[src/rtl/core_ctrl_pkg.sv]
`default_nettype none
// +--------------------------------------------------------------------------+
// | Package     : core_ctrl_pkg                                              |
// | Description : Shared types and defaults for the core run controller.     |
// |               run_state_t is the host run handshake state.               |
// |               cnt_width() sizes a counter that must reach a given value. |
// | Revision    : 1.0 - initial release                                      |
// +--------------------------------------------------------------------------+
package core_ctrl_pkg;

  typedef enum logic [1:0] {
    IDLE   = 2'd0,
    HOLD   = 2'd1,
    RUN    = 2'd2,
    REPORT = 2'd3
  } run_state_t;

  localparam int unsigned DEF_RESET_CYCLES = 2;
  localparam int unsigned DEF_TIMEOUT      = 1024;
  localparam int unsigned DEF_CNT_W        = 16;

  // Bits needed to hold every value 0..max_val (never less than one bit).
  function automatic int unsigned cnt_width(input int unsigned max_val);
    return (max_val < 1) ? 1 : $clog2(max_val + 1);
  endfunction

endpackage : core_ctrl_pkg
`default_nettype wire

[src/rtl/run_counter.sv]
`default_nettype none
// +--------------------------------------------------------------------------+
// | Module      : run_counter                                                |
// | Description : Clear/enable up-counter that saturates at TERMINAL.        |
// |               o_tc flags that the count sits one below TERMINAL, so the  |
// |               enabled cycle in progress is the one that reaches it.      |
// | Ports       : clk      in  clock, rising edge                            |
// |               rst_n    in  asynchronous active-low reset                 |
// |               i_clr    in  synchronous clear to zero (beats i_en)        |
// |               i_en     in  count up by one                               |
// |               o_count  out current count                                 |
// |               o_tc     out count == TERMINAL-1                           |
// | Revision    : 1.0 - initial release                                      |
// +--------------------------------------------------------------------------+
module run_counter #(
  parameter int unsigned WIDTH    = 4,
  parameter int unsigned TERMINAL = 8
) (
  input  logic             clk,
  input  logic             rst_n,
  input  logic             i_clr,
  input  logic             i_en,
  output logic [WIDTH-1:0] o_count,
  output logic             o_tc
);

  localparam logic [WIDTH-1:0] LAST  = WIDTH'(TERMINAL);
  localparam logic [WIDTH-1:0] TC_AT = WIDTH'(TERMINAL - 1);

  logic [WIDTH-1:0] count_d;
  logic [WIDTH-1:0] count_q;

  // Saturating at TERMINAL keeps the count from ever wrapping, even if the
  // enable is left on after the terminal value was reached.
  always_comb begin
    count_d = count_q;
    if (i_clr) begin
      count_d = '0;
    end else if (i_en && (count_q != LAST)) begin
      count_d = count_q + WIDTH'(1);
    end
  end

  always_ff @(posedge clk or negedge rst_n) begin
    if (!rst_n) begin
      count_q <= '0;
    end else begin
      count_q <= count_d;
    end
  end

  assign o_count = count_q;
  assign o_tc    = (count_q == TC_AT);

endmodule : run_counter
`default_nettype wire

[src/rtl/core_run_ctrl.sv]
`default_nettype none
// +--------------------------------------------------------------------------+
// | Module      : core_run_ctrl                                              |
// | Description : Responder for the host Req/Ack run handshake. Holds the    |
// |               core in reset for RESET_CYCLES, releases it, counts run    |
// |               cycles until CoreDone or TIMEOUT, then raises Ack with the |
// |               cycle count and a timeout flag until Req is dropped.       |
// | Ports       : Clk        in  clock, rising edge                          |
// |               Reset      in  asynchronous active-low reset               |
// |               Req        in  host run request (4-phase level)            |
// |               Ack        out run complete, results valid                 |
// |               CoreReset  out active-high reset to the core               |
// |               CoreDone   in  core completion flag                        |
// |               Busy       out high while holding or running the core      |
// |               CycleCount out run cycles up to and including Done cycle   |
// |               TimedOut   out run ended by timeout rather than Done       |
// | Revision    : 1.0 - initial release                                      |
// +--------------------------------------------------------------------------+
module core_run_ctrl
  import core_ctrl_pkg::*;
#(
  parameter int unsigned RESET_CYCLES = DEF_RESET_CYCLES,
  parameter int unsigned TIMEOUT      = DEF_TIMEOUT,
  parameter int unsigned CNT_W        = DEF_CNT_W
) (
  input  logic             Clk,
  input  logic             Reset,
  input  logic             Req,
  output logic             Ack,
  output logic             CoreReset,
  input  logic             CoreDone,
  output logic             Busy,
  output logic [CNT_W-1:0] CycleCount,
  output logic             TimedOut
);

  localparam int unsigned HOLD_W = cnt_width(RESET_CYCLES);

  run_state_t state_d;
  run_state_t state_q;

  logic core_reset_d;
  logic core_reset_q;
  logic ack_d;
  logic ack_q;
  logic busy_d;
  logic busy_q;
  logic timed_out_d;
  logic timed_out_q;

  logic              hold_clr;
  logic              hold_en;
  logic              hold_tc;
  logic [HOLD_W-1:0] hold_cnt;

  logic              cyc_clr;
  logic              cyc_en;
  logic              cyc_tc;
  logic [CNT_W-1:0]  cyc_cnt;

  // Only the terminal flag of the hold counter steers the FSM.
  logic unused_hold_cnt;
  assign unused_hold_cnt = ^hold_cnt;

  run_counter #(
    .WIDTH    (HOLD_W),
    .TERMINAL (RESET_CYCLES)
  ) u_hold_cnt (
    .clk     (Clk),
    .rst_n   (Reset),
    .i_clr   (hold_clr),
    .i_en    (hold_en),
    .o_count (hold_cnt),
    .o_tc    (hold_tc)
  );

  run_counter #(
    .WIDTH    (CNT_W),
    .TERMINAL (TIMEOUT)
  ) u_cyc_cnt (
    .clk     (Clk),
    .rst_n   (Reset),
    .i_clr   (cyc_clr),
    .i_en    (cyc_en),
    .o_count (cyc_cnt),
    .o_tc    (cyc_tc)
  );

  // Next-state and counter control. Dropping Req is checked first in HOLD
  // and RUN so that an abort outranks both the hold expiry and CoreDone.
  // CoreDone is only looked at in RUN; anything it does elsewhere is ignored.
  always_comb begin
    state_d     = state_q;
    timed_out_d = timed_out_q;
    hold_clr    = 1'b0;
    hold_en     = 1'b0;
    cyc_clr     = 1'b0;
    cyc_en      = 1'b0;

    case (state_q)
      IDLE: begin
        if (Req) begin
          state_d     = HOLD;
          hold_clr    = 1'b1;
          cyc_clr     = 1'b1;
          timed_out_d = 1'b0;
        end
      end

      HOLD: begin
        if (!Req) begin
          state_d = IDLE;
        end else begin
          hold_en = 1'b1;
          if (hold_tc) begin
            state_d = RUN;
          end
        end
      end

      RUN: begin
        if (!Req) begin
          state_d = IDLE;
        end else begin
          // The cycle that samples Done (or hits the limit) is counted too.
          cyc_en = 1'b1;
          if (CoreDone) begin
            state_d     = REPORT;
            timed_out_d = 1'b0;
          end else if (cyc_tc) begin
            state_d     = REPORT;
            timed_out_d = 1'b1;
          end
        end
      end

      REPORT: begin
        // Req held high here must not start another run; only a drop exits.
        if (!Req) begin
          state_d = IDLE;
        end
      end

      default: begin
        state_d = IDLE;
      end
    endcase

    // Outputs are decoded from the next state and registered alongside it,
    // so they change on the same edge as the state and never follow inputs
    // combinationally.
    core_reset_d = (state_d == IDLE) || (state_d == HOLD);
    busy_d       = (state_d == HOLD) || (state_d == RUN);
    ack_d        = (state_d == REPORT);
  end

  always_ff @(posedge Clk or negedge Reset) begin
    if (!Reset) begin
      state_q      <= IDLE;
      core_reset_q <= 1'b1;
      ack_q        <= 1'b0;
      busy_q       <= 1'b0;
      timed_out_q  <= 1'b0;
    end else begin
      state_q      <= state_d;
      core_reset_q <= core_reset_d;
      ack_q        <= ack_d;
      busy_q       <= busy_d;
      timed_out_q  <= timed_out_d;
    end
  end

  assign Ack        = ack_q;
  assign CoreReset  = core_reset_q;
  assign Busy       = busy_q;
  assign CycleCount = cyc_cnt;
  assign TimedOut   = timed_out_q;

endmodule : core_run_ctrl
`default_nettype wire

[config.mk]
export PLATFORM = ihp-sg13g2
export DESIGN_NAME = core_run_ctrl
export DESIGN_NICKNAME = d
export VERILOG_FILES = /design/src/rtl/core_ctrl_pkg.sv /design/src/rtl/run_counter.sv /design/src/rtl/core_run_ctrl.sv
export SDC_FILE = /design/constraint.sdc
export NUM_CORES = 1
export LEC_CHECK = 0
export ABC_AREA = 1
export BUFFER_PORTS_ARGS = -buffer_cell sg13g2_buf_2
export CORE_MARGIN = 20
export CORE_UTILIZATION = 35
export CTS_CLUSTER_DIAMETER = 30
export DETAILED_ROUTE_END_ITERATION = 10
export PLACE_DENSITY_LB_ADDON = 0.3
export SETUP_SLACK_MARGIN = 0.02
export SYNTH_ARGS = -nofsm -noshare
export SYNTH_HDL_FRONTEND = slang
export SYNTH_SLANG_ARGS = --single-unit
[constraint.sdc]
create_clock -name Clk -period 1.3 [get_ports Clk]
set_input_delay 0 -clock Clk [delete_from_list [all_inputs] [get_ports Clk]]
set_output_delay 0 -clock Clk [all_outputs]
set_load 0.1 [all_outputs]
# Word-level counts from Yosys, hierarchy flattened
# Cells that the tools add are included.
dict set report totals {
  regBits 24
  elab_cells 53
}
dict set report classes {
  addsub 2
  eq_ne 13
  mux 21
  reduce_logical 10
}
# operator count
set ops {}
lappend ops {{$mux W16} 2}
lappend ops {{$mux W2} 9}
lappend ops {{$add A16 B1 Y16 const B} 1}
lappend ops {{$eq A16 B10 Y1 const B} 1}
lappend ops {{$ne A16 B11 Y1 const B} 1}
lappend ops {{$eq A2 B2 Y1 const B} 4}
lappend ops {{$mux W1} 8}
lappend ops {{$pmux W2 S4} 1}
lappend ops {{$eq A2 B1 Y1 const B} 3}
lappend ops {{$ne A2 B2 Y1 const B} 3}
lappend ops {{$reduce_bool A2 Y1} 3}
lappend ops {{$logic_not A2 Y1} 2}
lappend ops {{$reduce_and A4 Y1} 1}
lappend ops {{$ne A3 B3 Y1 const B} 1}
lappend ops {{$add A2 B1 Y2 const B} 1}
lappend ops {{$logic_and A1 B1 Y1} 2}
lappend ops {{$logic_or A1 B1 Y1} 2}
lappend ops {{$pmux W1 S2} 1}

# Logic depth before layout (Yosys ltp)
# Gate-level depths: netlist of run 1.
dict set report logic_depth {
  ltp_word 7
  mapped_depth 10
  mapped_depth_nobuf 10
}

# Hierarchy
# A second synthesis of run 1 with hierarchy kept.
dict set report unflattened {
  cells_unflattened 158
  area_unflattened_um2 2253.5
}
# module instances cells_per_inst area_per_inst_um2 seq_area_each_um2
set by_module_without_submodules {}
lappend by_module_without_submodules {{run_counter at u_cyc_cnt} 1 113 1560.4 783.8}
lappend by_module_without_submodules {core_run_ctrl 1 31 497.1 293.9}
lappend by_module_without_submodules {{run_counter at u_hold_cnt} 1 14 196.0 98.0}

# Worst setup path before layout of run 1
# OpenSTA, ideal clock, no wires.
dict set report synth_timing {
  path_type {register to register}
  startpoint {reg u_cyc_cnt.count_q[0] (netlist: u_cyc_cnt.o_count[0])}
  endpoint {reg u_cyc_cnt.count_q[15] (netlist: u_cyc_cnt.o_count[15])}
  setup_time_ns 0.118
  t_arrival_ns 1.438
  setup_slack_ns -0.256
  path_stages_with_launch 11
  cell_sequence {dfrbpq_1 nand2_2 nor2_2 nand2_2 nor2b_2 nand3_1 nor3_2 nand2_2 nor2_2 nand3_1 nor2b_1}
}
dict set report synth_via {
  elab_chain_len 3
  word_cells_on_any_way 6
  classes_between {1 x add/sub; 1 x eq/ne; 2 x mux; 2 x reduce/logical}
}
# item line_no
set synth_rtl {}
lappend synth_rtl {{from (decl)} run_counter.sv:31} ;# logic [WIDTH-1:0] count_q;
lappend synth_rtl {{from (signal assigned)} run_counter.sv:48} ;# count_q <= count_d;
lappend synth_rtl {{$add A16 B1 Y16 / $ne A16 B11 Y1 (equally long branches)} {run_counter.sv:40, run_counter.sv:39}}
lappend synth_rtl {{$mux W16 / $logic_and A1 B1 Y1 (equally long branches)} run_counter.sv:39} ;# end else if (i_en && (count_q != LAST)) begin
lappend synth_rtl {{$mux W16 / $reduce_bool A2 Y1 (equally long branches)} --}
# Parallel ways exist; a longest one is shown, timed or not. The select of a mux whose other input is x is not followed.
# A chain may end at the register's enable or synchronous reset.

# Final worst setup path of run 1
dict set report layout_timing {
  startpoint {reg u_cyc_cnt.count_q[0] (netlist: u_cyc_cnt.o_count[0])}
  endpoint {reg u_cyc_cnt.count_q[12] (netlist: u_cyc_cnt.o_count[12])}
}
# The elaborated chain is that of the path after synthesis.

==> out/results.txt, run 1 <==
During placement, the flow inserted port buffers numbering 23. Counting every net in the synthesized netlist gives 143. The detailed router used layers up to and including Metal4.

The clock drives 24 sinks. The mapped netlist covers 2120 µm². In this run the static leakage power is 195 nW.

The worst setup path is of the reg2reg kind. Dividing the detail-routed wire length by the instance count gives 20.9 µm. Max-slew headroom at the worst pin: 90.4%.

The final number of hold-violating endpoints is 0, and the via-per-instance ratio is 5.28. The max-fanout violation count is 0, and the power per cell area is 797 nW/µm². Summing over every cut layer, the via total after detailed routing is 966. Of the synthesized area, sequential elements account for 55.3%. The tools report the number of unique standard cell types used by synthesis as 18.

Counting tap cells, the placed design contains a total of 168 instances. For the tap cell count, the log shows 0. The global-route wire length before repair was 5870 µm; the routability congestion estimate from global placement was 0.491. The tools report the capture endpoint of the worst hold path as TimedOut.

The class of the worst hold path is in2reg. The multiplexer share of the synthesized area was 0%; the effective utilization at floorplan was 38.3%. The worst setup path is captured at a flop. The tools report the full die area as 13900 µm².

Setup repair after global routing could not meet its margin everywhere. Overall power consumption after layout is estimated at 2.05 mW. For this block, the initial DRC count from the detailed router was 33. Of all nets on the critical path, the largest fanout is 5.

The cell depth of the worst hold path was 3. Worst setup timing slack at the placement stage: 0.0861 ns. The via count of the first global-routing pass is 978, and the combined global-route utilization of all metal layers is 3.88%. The total iterations of the first detailed-routing run is 3, and the final count of negative-setup-slack endpoints is 0. The commonest cells after synthesis are nor2_1, dfrbpq_1, inv_1. The core region is 5550 µm².

The synthesized netlist devotes 6.92% of its cell area to compound gates. For this run, the post-layout net count is 187. The pin count of the biggest net entering global routing is 9, and the height of the chip is 118 µm. The ratio of final minimum period to clock period is 97.9%. The worst register-to-register path begins at u_cyc_cnt.o_count[0]. In this run the critical register-to-register path is captured at u_cyc_cnt.o_count[12]. Once routing completed, OpenROAD measured the worst setup slack at 0.0279 ns. Post-synthesis cell type with the largest combined area: dfrbpq_1.

CTS placed an instance of buf_4 at the clock tree root. The hold slack is 0.0178 ns. The number of antenna cells inserted is 0, and the maximum achievable frequency is 786 MHz.

The initialized floorplan defines 19 standard-cell rows. The max-cap violation count was 0; the average instance area after synthesis was 15.3 µm². TritonCTS built the clock tree.

STA classifies the critical path startpoint as a flop. For the worst flop-to-flop path, the logic depth is 11. The clock latency on the worst-skew pair was 0.19 ns. In the post-synthesis netlist, the biggest area contributors are dfrbpq_1, nor2_1, nor3_1.

Clock-pin slew was measured on the worst setup and hold paths at 0.05 ns. For the number of warnings reported in the yosys synthesis log, the log shows 1. The run gives 3830 µm as the final routed wirelength across all metal layers. 24 I/O pins were placed. By area, the combinational part of the netlist is dominated by simple AND/OR/NAND/NOR gates. The run gives 0 as the number of max-slew violations in the final report.

The logs give 0 for the overflow left after global routing and 0.00239 ns for the clock tree skew after final layout. The tools report the detailed-routed wire length on Metal4 as 28 µm. The number of fill cells in the layout was 351; the setup slack of the worst register-to-register path was 0.03 ns.

Across the VDD grid, the largest voltage drop is 3.18 mV. The startpoint identified for the worst hold timing path is CoreDone. The run gives 0 ns as the setup total negative slack.

The critical path arrival is 1.33 ns, and the total number of H-tree levels is 2. For the worst setup path, the data required time is 1.36 ns. TritonCTS created 5 clock buffers.

The number of buffers between clock root and the deepest sink came out at 2. The run finished with clean final reports. Once detailed placement completed, the half-perimeter wirelength came to 2910 µm. The synthesized netlist devotes 32.0% of its cell area to simple gates.

For this run, the leading register cell type out of synthesis is dfrbpq_1. The tools report the count of nets left with antenna violations after detail routing as 0. The finished layout holds 183 standard cells, fillers aside.

The initial antenna violation count is 0. Area share of xor/xnor cells in the synthesized design: 0%. Number of synthesized register bits: 24. The fraction of final layout cells with drive strength greater than 1 is 33.3%, and the final routed DRC violation total is 0. By instance count, the leading cell after synthesis is nor2_1. Measured along the x axis, the die boundary spans 118 µm.

The shortest clock period the worst path allows after layout is 1.27 ns. For this block, wires on Metal2 add up to 2080 µm. Synthesis handed over a netlist of 139 instances. The growth of design area from synthesis to finish works out to 21.3%. At the pin with the least slew margin, the transition time is 0.241 ns.

The Metal3 wirelength from detailed routing came out at 1710 µm. In this run the biggest area consumer among cell types represents 55.3% of the synthesized area.
-- layout by cell type, fill, tap and decap left out, drive strengths merged --
cell type and count:
inv 21, a21o 3, nand3b 1, o21ai 6, nand3 3, a21oi 6
dfrbpq 24, dlygate4sd3 1, and2 1, nor2b 4, nand2 20, nor2 31
nor3 16, buf 44, nand4 2
-- flip-flops by register name, summed over array words and instances (netlist names) --
signal	flops
u_cyc_cnt.o_count	16
state_q	2
u_hold_cnt.o_count	2
Ack	1
Busy	1
CoreReset	1
TimedOut	1
-- final cells by class --
cell class	instances	area, µm²	share of cell area (%)
Inverter	21	114	4.44
Clock buffer	7	87.1	3.38
Multi-Input combinational cell	93	844	32.7
Sequential cell	24	1200	46.8
Timing Repair Buffer	38	327	12.7
-- metal layers --
layer   vias up  GRT usage, %
Metal5        -             0
Metal4        0             0
Metal3        8          6.68
Metal2      411          9.15
Metal1      547             -
-- stage by stage --
step | utilization, % | cell area (µm²)
floorplan | - | 2150
CTS | 45.2 | 2510
detailed placement | 43.3 | 2410
global route | 46.4 | 2580
global placement | 43.3 | 2410
finish | 46.4 | 2580
-- worst max path at each step --
stage	endpoint	slack, ns	depth (start not counted)	from
final	u_cyc_cnt.o_count[12]	0.03	11	u_cyc_cnt.o_count[0]
after global routing	u_cyc_cnt.o_count[12]	-0.06	11	u_cyc_cnt.o_count[0]
after CTS	u_cyc_cnt.o_count[14]	0.07	10	u_cyc_cnt.o_count[1]
after detailed placement	u_cyc_cnt.o_count[14]	0.09	10	u_cyc_cnt.o_count[1]
after global placement	u_cyc_cnt.o_count[15]	0.12	10	u_cyc_cnt.o_count[0]
after floorplan	u_cyc_cnt.o_count[15]	-0.02	10	u_cyc_cnt.o_count[1]
-- worst max-delay path: stages (launching register included) --
cell	delay (ns)
dfrbpq_2	0.21
nand2_2	0.08
nor2_2	0.06
nand2_2	0.06
nor2b_2	0.06
nand3_1	0.13
nor3_2	0.18
nand2_2	0.11
buf_1	0.09
inv_1	0.04
nor2_1	0.04
nor3_1	0.08
-- what timing repair did --
item	in CTS	in global routing
setup endpoints to repair	0	5
hold buffers	1	0
hold endpoints to repair	1	0
gates resized for setup	0	4
setup buffers	0	7
-- cell families after synthesis --
family                 Yosys count
AOI/OAI and AO/OA               15
DFF                             24
buffers and inverters           22
and+or+nand+nor                 78
-- power breakdown --
| part | internal [mW] | switching [mW] |
|---|---|---|
| Clock | 0.159 | 0.157 |
| Sequential | 1.17 | 0.0542 |
| Combinational | 0.122 | 0.394 |
| Total | 1.45 | 0.606 |
No activity file was read; power rests on OpenSTA's default activity.
==> inputs of run 2 (changes only) <==
--- a/config.mk
+++ b/config.mk
@@ -8,11 +8,13 @@
 export ABC_AREA = 1
 export BUFFER_PORTS_ARGS = -buffer_cell sg13g2_buf_2
 export CORE_MARGIN = 20
-export CORE_UTILIZATION = 35
+export CORE_UTILIZATION = 50
+export CTS_BUF_LIST = sg13g2_buf_4
 export CTS_CLUSTER_DIAMETER = 30
 export DETAILED_ROUTE_END_ITERATION = 10
 export PLACE_DENSITY_LB_ADDON = 0.3
 export SETUP_SLACK_MARGIN = 0.02
 export SYNTH_ARGS = -nofsm -noshare
 export SYNTH_HDL_FRONTEND = slang
+export SYNTH_HIERARCHICAL = 1
 export SYNTH_SLANG_ARGS = --single-unit
==> run 2 against run 1 <==
Against the previous run: flip-flop and latch count did not move; combinational power fell by 23%; fmax rose by 3.9%; routed wire length rose by 9.3%; cell count rose by 9.3%; sequential share of layout area fell by 1.8 points; non-clock buffer count fell by 2; first-iteration DRC count rose to 3.4 times the previous value; critical path depth fell by 4; clock power fell by 3%; utilization rose by 16 points; worst hold slack got worse by 0.012 ns; largest cell class unchanged.
==> out/results.txt, run 2 <==
The flow ran to the end, and the final reports show no timing, DRC or antenna violations. The tools report the worst endpoint required time as 1.38 ns (+0.02 ns). The logs give 162 (+13%) for the net count of the mapped netlist and 1.30 ns (-0.03 ns) for the critical path arrival. The tools report the net count of the finished layout as 204 (+9.1%). The number of fill cells in the layout is 222 (-37%), and the final number of hold-violating endpoints is 0 (unchanged). The routed wirelength normalized by instance count is 20.9 µm (about the same), and the full die area is 11500 µm² (-17%).

The class of the worst hold path was in2reg. For the max-fanout violation count, the log shows 0 (unchanged). For the total iterations of the first detailed-routing run, the log shows 4 (+1). The tools report the effective utilization at floorplan as 52.6% (+14 points).

The number of synthesized register bits is 24 (unchanged), and the number of sinks driven by the clock tree is 24 (unchanged). The number of warnings reported in the yosys synthesis log came out at 5 (+4). The tools report the instance area at placement as 2520 µm² (+4.7%). The kind of cell adding the most delay to the critical path was simple AND/OR/NAND/NOR gates.

The sequential cell area is 1200 µm² (-0.15%), and the number of port buffers is 23 (unchanged). Slew of the pin with the lowest slew margin: 0.241 ns (-0.000340 ns). For the final routed wirelength across all metal layers, the log shows 4180 µm (+9.3%). Among all stages on the critical path, the largest delay is contributed by dfrbpq_2. Portion of the post-synthesis area used by sequential elements: 52.2% (-3.2 points).

Leaving out fill and tap cells, the most frequent cells in the layout are inv_1, nor2_1, buf_2, nor3_1, nand2_1. The run gives 7.25% (+0.57 points) as the global-route Metal3 utilization. The maximum resistive drop on vdd came out at 4.88 mV (+53%). The via count of the first global-routing pass was 1097 (+12%); the biggest fanout along the worst timing path was 4 (-1).

The tools report the leakage power total as 115 nW (-41%). The Metal4 demand-to-capacity share in global routing came out at 0% (unchanged). The netlist area before placement came out at 2250 µm² (+6.1%). The largest total area in the synthesized netlist belongs to dfrbpq_1. STA classifies the critical path endpoint as a flop. The fraction of post-synthesis cell area in the top cell type by area is 52.2% (-3.2 points).

The logs give 0 (unchanged) for the number of antenna cells inserted and 816 MHz (+3.9%) for the maximum achievable frequency. The pin count of the biggest net entering global routing is 9 (unchanged), and the routability congestion estimate from global placement is 0.488 (-0.63%). The most common cell in the synthesized netlist is nor2_1.

For the number of max-slew violations in the final report, the log shows 0 (unchanged). The chip width was 107 µm (-9.1%); the clock latency on the worst-skew pair was 0.19 ns (about the same). The height of the chip works out to 107 µm (-9.1%). The area of the multi-input gates is 902 µm² (+6.9%), and the combined global-route utilization of all metal layers is 5.21% (+1.3 points). The clock slew at the register clock pins of the worst setup and hold paths is 0.05 ns (about the same). TritonCTS built the clock tree. The number of buffers inserted during clock tree synthesis is 5 (unchanged).

The growth of design area from synthesis to finish was 18.7%; the count of nets left with antenna violations after detail routing was 0 (unchanged). The setup total negative slack is 0 ns (unchanged). The most instantiated flip-flop cell in the synthesis netlist was dfrbpq_1. The count of pins on the block boundary is 24 (unchanged), and the maximum cell stage delay along the critical path is 0.20 ns (about the same). In the synthesized netlist, the cells that appear most often are nor2_1, inv_1, dfrbpq_1. The final count of negative-setup-slack endpoints came out at 0 (unchanged). The critical path goes through nand3_1 -> buf_2 -> nor3_2 -> nand4_1 -> nor3_2 -> nand3_1 -> nor2b_1. The number of buffers and inverters on the critical path is 1 (-1), and the number of buffers between clock root and the deepest sink is 2 (unchanged). The logs give 1169 (+21%) for the via count and 6500 µm (+11%) for the global-route wire length before repair. The layer flagged by global routing as most heavily used is Metal2. Overall power after layout: 1.87 mW (-9.0%). The power per cell area is 699 nW/µm² (-12%). The average instance area after synthesis is 14.3 µm² (-6.7%). The kind of launch point of the worst setup path is a flop. The startpoint identified for the worst hold timing path is Req. Overflow left after global routing: 0 (unchanged). The DRC marker count from the first detailed-route iteration came out at 113 (+240%). The final instance area is 2670 µm² (+3.8%), and the via-per-instance ratio is 5.85 (+11%).

By startpoint and endpoint, the worst setup path is classified as reg2reg. The total number of H-tree levels is 2 (unchanged), and the ratio of final minimum period to clock period is 94.2% (-3.6 points). The run gives 18 (unchanged) as the number of unique standard cell types used by synthesis.

The critical path starts at u_cyc_cnt/o_count[4]. Initial antenna violation count: 0 (unchanged). The final routed DRC violation total is 0 (unchanged). The Metal2 track demand over resource in global routing was 14.6% (+5.4 points); the row count was 17 (-2).

The tools report the root cell of the clock tree as buf_4. The max-cap violation count was 0 (unchanged); the fraction of final layout cells with drive strength greater than 1 was 29.0% (-4.3 points). The tools report the beginning of the worst register-to-register path as u_cyc_cnt/o_count[4].

Core outline area: 4290 µm² (-23%). The final HPWL from detailed placement was 3280 µm (+13%); the max-slew headroom at the worst pin was 90.4% (about the same). Ranked by total cell area, the synthesized netlist is headed by dfrbpq_1, nor2_1, nor3_1. Setup repair after global routing could not meet its margin everywhere. The clock tree skew after final layout is 0.00334 ns (+0.000953 ns), and the tap cell count is 0 (unchanged). The count of mapped cells out of synthesis is 158 (+14%). The shortest clock period the worst path allows after layout is 1.22 ns (-0.0473 ns), and the flip-flop count of the largest register, all copies and words added is 16 (unchanged).
==> run 2: final timing paths <==
check / to / slack [ns] / depth (start not counted)
hold reg to reg: TimedOut / 0.30 / 2
min in group asynchronous: u_cyc_cnt/o_count[11] / 0.35 / 2
hold / removal: Busy / 0.006 / 3
max in group asynchronous: u_cyc_cnt/o_count[10] / 0.65 / 3
setup / recovery: u_cyc_cnt/o_count[14] / 0.08 / 7
setup reg to reg: u_cyc_cnt/o_count[14] / 0.08 / 7
==> run 2: layout make-up <==
type,instances,area share [%]
Sequential cell,24,45.0
Timing Repair Buffer,36,11.7
Clock inverter,2,0.407
Inverter,30,6.45
Multi-Input combinational cell,103,33.7
Clock buffer,5,2.71
==> run 2: cells by family (layout without fill, tap and decap cells) <==
group	after synthesis	after routing	synth area share, %
AOI/OAI and AO/OA	10	10	4.27
buffers and inverters	31	73	7.97
DFF	24	24	52.2
and+or+nand+nor	93	93	35.6
==> run 2: report_power, final <==
group | internal [mW] | switching [mW]
Sequential | 1.12 | 0.0474
Clock | 0.147 | 0.160
Combinational | 0.104 | 0.292
==> run 2: timing repair <==
| item | in CTS | in global routing |
|---|---|---|
| resized for setup | 0 | 2 |
| endpoints found under the hold margin | 1 | 0 |
| setup buffers | 0 | 7 |
| endpoints found under the setup margin | 0 | 5 |
| hold buffers | 1 | 0 |
==> run 2: worst reg2reg max path, delay by kind of cell (launching register included) <==
kind	cells	stage delay, ns
AND/OR/NAND/NOR	6	0.79
buffers and inverters	1	0.12
flip-flops	1	0.20
==> run 2: through the flow <==
stage | hold WS, ns | utilization (%) | setup WS (ns) | instances
after floorplan | 0.0960 | - | 0.0328 | 158
after detailed placement | 0.187 | 58.7 | 0.0989 | 185
after CTS | 0.00217 | 61.1 | 0.0818 | 193
after global placement | 0.186 | 58.7 | 0.173 | 185
after global routing | 0.0124 | 62.4 | -0.0130 | 200
final | 0.00618 | 62.4 | 0.0752 | 200
==> run 2: metal layers <==
metal,up-vias,wire [µm]
Metal5,-,0
Metal2,523,2430
Metal1,604,-
Metal4,0,174
Metal3,42,1580
==> inputs of run 3 (changes only) <==
--- a/config.mk
+++ b/config.mk
@@ -5,13 +5,13 @@
 export SDC_FILE = /design/constraint.sdc
 export NUM_CORES = 1
 export LEC_CHECK = 0
-export ABC_AREA = 1
 export BUFFER_PORTS_ARGS = -buffer_cell sg13g2_buf_2
 export CORE_MARGIN = 20
 export CORE_UTILIZATION = 50
 export CTS_BUF_LIST = sg13g2_buf_4
 export CTS_CLUSTER_DIAMETER = 30
 export DETAILED_ROUTE_END_ITERATION = 10
+export GPL_TIMING_DRIVEN = 0
 export PLACE_DENSITY_LB_ADDON = 0.3
 export SETUP_SLACK_MARGIN = 0.02
 export SYNTH_ARGS = -nofsm -noshare
==> constraint.sdc (replaced) <==
create_clock -name Clk -period 1 [get_ports Clk]
set_input_delay 0 -clock Clk [delete_from_list [all_inputs] [get_ports Clk]]
set_output_delay 0 -clock Clk [all_outputs]
set_load 0.1 [all_outputs]
==> run 3 against run 2 <==
Against the previous run: the flow now finishes with violations (setup timing); design area up 12%; worst setup slack worse by 0.17 ns; clock-buffer cell count unchanged; power up 25%; critical path type unchanged.
==> out/results.txt, run 3 <==
The flow ran to the end, but the final reports show violations. The checks that failed: setup timing. The shortest clock period the worst path allows after layout was 1.10 ns (-0.127 ns).

The fraction of final layout cells with drive strength greater than 1 works out to 38.6% (+9.6 points). The total iterations of the first detailed-routing run came out at 4 (unchanged). Critical path endpoint category: a flop. The biggest fanout along the worst timing path is 6 (+2). The tools report the pin count of the biggest net entering global routing as 9 (unchanged). Setup repair after global routing could not meet its margin everywhere. The tools report the leakage power total as 101 nW (-12%). For the overflow left after global routing, the log shows 0 (unchanged). The endpoint of the worst register-to-register path is u_cyc_cnt/o_count[15]. The via-per-instance ratio was 6.14 (+5.0%); the routed wirelength normalized by instance count was 24.3 µm (+16%). After synthesis, the cell types taking the most area are dfrbpq_1, nor2_1, a21oi_1. The post-synthesis cell type with the largest combined area is dfrbpq_1. Combined global-route utilization of all metal layers: 5.58% (+0.37 points). The run gives 1.18 ns (-0.12 ns) as the critical path arrival.

The tools report the worst endpoint required time as 1.08 ns (-0.30 ns). The maximum cell stage delay along the critical path works out to 0.22 ns (+0.02 ns). The run gives 52.4% (+0.25 points) as the portion of the post-synthesis area used by sequential elements. Leaving out fill and tap cells, the most frequent cells in the layout are buf_2, buf_1, dfrbpq_2, nor2_1, a21oi_1. Leaving out fill and tap cells, the most frequent cell in the layout is buf_2. For the final routed DRC violation total, the log shows 0 (unchanged). The fraction of power spent switching nets was 22.7% (-4.1 points); the full die area was 11400 µm² (-0.31%). The critical path starts at u_cyc_cnt/o_count[4].

The depth of the worst register-to-register path works out to 5 (-2). The tools report the final HPWL from detailed placement as 3080 µm (-6.2%). The core outline area is 4290 µm² (unchanged), and the effective utilization at floorplan is 52.3% (-0.25 points).

The number of synthesized register bits was 24 (unchanged). The count of nets left with antenna violations after detail routing is 0 (unchanged). The height of the chip was 107 µm (-0.15%). The run gives 0 (unchanged) as the number of max-slew violations in the final report. The final routed wirelength across all metal layers is 4590 µm (+9.8%).

For the tap cell count, the log shows 0 (unchanged). Final count of negative-setup-slack endpoints: 15 (+15). The number of buffers between clock root and the deepest sink was 2 (unchanged); the maximum resistive drop on vdd was 6.43 mV (+32%). The row count is 17 (unchanged).

The number of buffers inserted during clock tree synthesis came out at 5 (unchanged). The beginning of the worst register-to-register path is u_cyc_cnt/o_count[4]. The ratio of final minimum period to clock period came out at 110% (+16 points).

The slew of the pin with the lowest slew margin came out at 0.228 ns (-0.0127 ns). The via count of the first global-routing pass came out at 1103 (+0.55%). Class of the most critical setup path: reg2reg.

The path class of the tightest hold or removal check is in2reg. The run gives 90.9% (+0.51 points) as the max-slew headroom at the worst pin. Number of warnings reported in the yosys synthesis log: 5 (unchanged).

TritonCTS built the clock tree. The logs give 2240 µm² (-0.48%) for the netlist area before placement and 130 (-18%) for the count of mapped cells out of synthesis. Overall power after layout: 2.33 mW (+25%). By count the netlist is led by dfrbpq_1, nor2_1, a21oi_1.

Critical path endpoint: u_cyc_cnt/o_count[15]. The internal power consumption is 1.80 mW (+32%). Growth of design area from synthesis to finish: 33.2%. For the number of unique standard cell types used by synthesis, the log shows 26 (+8). The DRC marker count from the first detailed-route iteration was 77 (-32%).

The routability congestion estimate from global placement came out at 0.492 (+0.88%). Clock group share of total power: 17.4% (+1.0 points). Clock latency on the worst-skew pair: 0.20 ns (about the same).

The global-route wire length before repair was 6830 µm (+5.0%). The part of the total power dissipated in combinational logic is 19.3% (-1.9 points), and the number of port buffers is 23 (unchanged). The flip-flop count of the largest register, all copies and words added came out at 16 (unchanged). The average instance area after synthesis came out at 17.3 µm² (+21%).

The most instantiated flip-flop cell in the synthesis netlist was dfrbpq_1. The number of sinks driven by the clock tree came out at 24 (unchanged). Clock tree skew after final layout: 0.00433 ns (+0.000981 ns). The setup total negative slack was -0.668 ns (-0.668 ns); the worst-case setup margin in the final layout was -0.0980 ns (-0.173 ns).

The register share of total power was 63.3% (+0.9 points). For the final number of hold-violating endpoints, the log shows 0 (unchanged). The power per cell area works out to 781 nW/µm² (+12%). Root cell of the clock tree: buf_4. The slowest stage cell on the critical path was dfrbpq_2.

The initial antenna violation count was 0 (unchanged); the power spent charging and discharging nets was 529 µW (+5.9%). The logs give 134 (-17%) for the net count of the mapped netlist and 2 (unchanged) for the total number of H-tree levels. The clock slew at the register clock pins of the worst setup and hold paths is 0.05 ns (about the same), and the via count is 1160 (-0.77%).

The tools report the kind of launch point of the worst setup path as a flop. The max-fanout violation count is 0 (unchanged). The count of pins on the block boundary was 24 (unchanged); the max-cap violation count was 0 (unchanged). The chip width was 107 µm (-0.15%). Fraction of post-synthesis cell area in the top cell type by area: 52.4% (+0.25 points).

Most frequent cell after synthesis: dfrbpq_1. The signal on the critical path passes through nand3_1 -> buf_1 -> nor3_2 -> and4_1 -> mux2_1. The setup slack of the worst register-to-register path is -0.1 ns (-0.17 ns).

The number of antenna cells inserted came out at 0 (unchanged). The run gives 911 MHz (+12%) as the maximum achievable frequency. The net count of the finished layout came out at 192 (-5.9%).
run 3: cell types whose count changed after synthesis, sizes merged, moves of 5 or more:
cell   change
nor4       +6
nand2     -12
or3        +5
xnor2      +5
inv       -25
a21oi      +5
xor2       +5
nor3      -17
nor2      -16
run 3: worst min path at each step:
stage / cells past startpoint / slack, ns / from / to
floorplan: 2 / 0.09 / Req / state_q[0]
global placement: 3 / 0.17 / Req / state_q[0]
detailed placement: 3 / 0.19 / Req / state_q[0]
CTS: 3 / 0.02 / CoreDone / TimedOut
global route: 3 / 0.04 / CoreDone / TimedOut
finish: 3 / 0.04 / CoreDone / TimedOut
run 3: power by group through the flow:
stage,sequential [mW],clock [mW],combinational (mW)
after CTS,1.48,0.416,0.426
final,1.48,0.406,0.450
after detailed placement,1.50,0,0.363
after floorplan,1.56,0,0.197
after global routing,1.48,0.452,0.476
after global placement,1.49,0,0.340
run 3: area by class of cell:
class / instances / area (µm²)
Inverter: 5 / 29.0
Multi-Input combinational cell: 97 / 1080
Clock inverter: 3 / 16.3
Sequential cell: 24 / 1210
Clock buffer: 5 / 72.6
Timing Repair Buffer: 52 / 537
Fill cell: 201 / 1300
Buffer: 3 / 47.2
run 3: logic make-up (layout without fill, tap and decap cells):
group / after synthesis / after routing / synth area share [%]
simple gates: 68 / 68 / 28.9
mux: 4 / 4 / 3.24
compound gates: 15 / 15 / 6.07
buf+inv: 9 / 68 / 2.91
xor+xnor: 10 / 10 / 6.47
flops: 24 / 24 / 52.4
run 3: critical path, delay by kind of cell (launching register included):
kind,cells,cell delay (ns)
and+or+nand+nor,3,0.48
DFF,1,0.22
muxes,1,0.16
buffers and inverters,1,0.13
run 3: through the flow:
| step | cell area (µm²) | setup WS, ns | hold WS [ns] | utilization (%) | instances |
|---|---|---|---|---|---|
| floorplan | 2300 | -0.169 | 0.0871 | - | 130 |
| global placement | 2510 | -0.117 | 0.172 | 58.6 | 153 |
| global route | 2990 | -0.176 | 0.0418 | 69.7 | 189 |
| finish | 2990 | -0.0980 | 0.0421 | 69.7 | 189 |
| CTS | 2900 | -0.0607 | 0.0222 | 67.5 | 183 |
| detailed placement | 2560 | -0.300 | 0.186 | 59.8 | 160 |
run 3: timing repair:
item	in CTS	in global routing
gates cloned	0	0
endpoints found under the hold margin	1	0
pin swaps	16	9
hold buffers	2	0
resized for setup	20	10
endpoints found under the setup margin	20	19
setup buffers	14	6
run 3: per-layer routing:
metal / vias to the layer above / wire [µm] / GRT usage [%]
Metal4: 0 / 181 / 0
Metal1: 587 / - / -
Metal3: 33 / 1830 / 7.97
Metal5: - / 0 / 0
Metal2: 540 / 2580 / 15.3
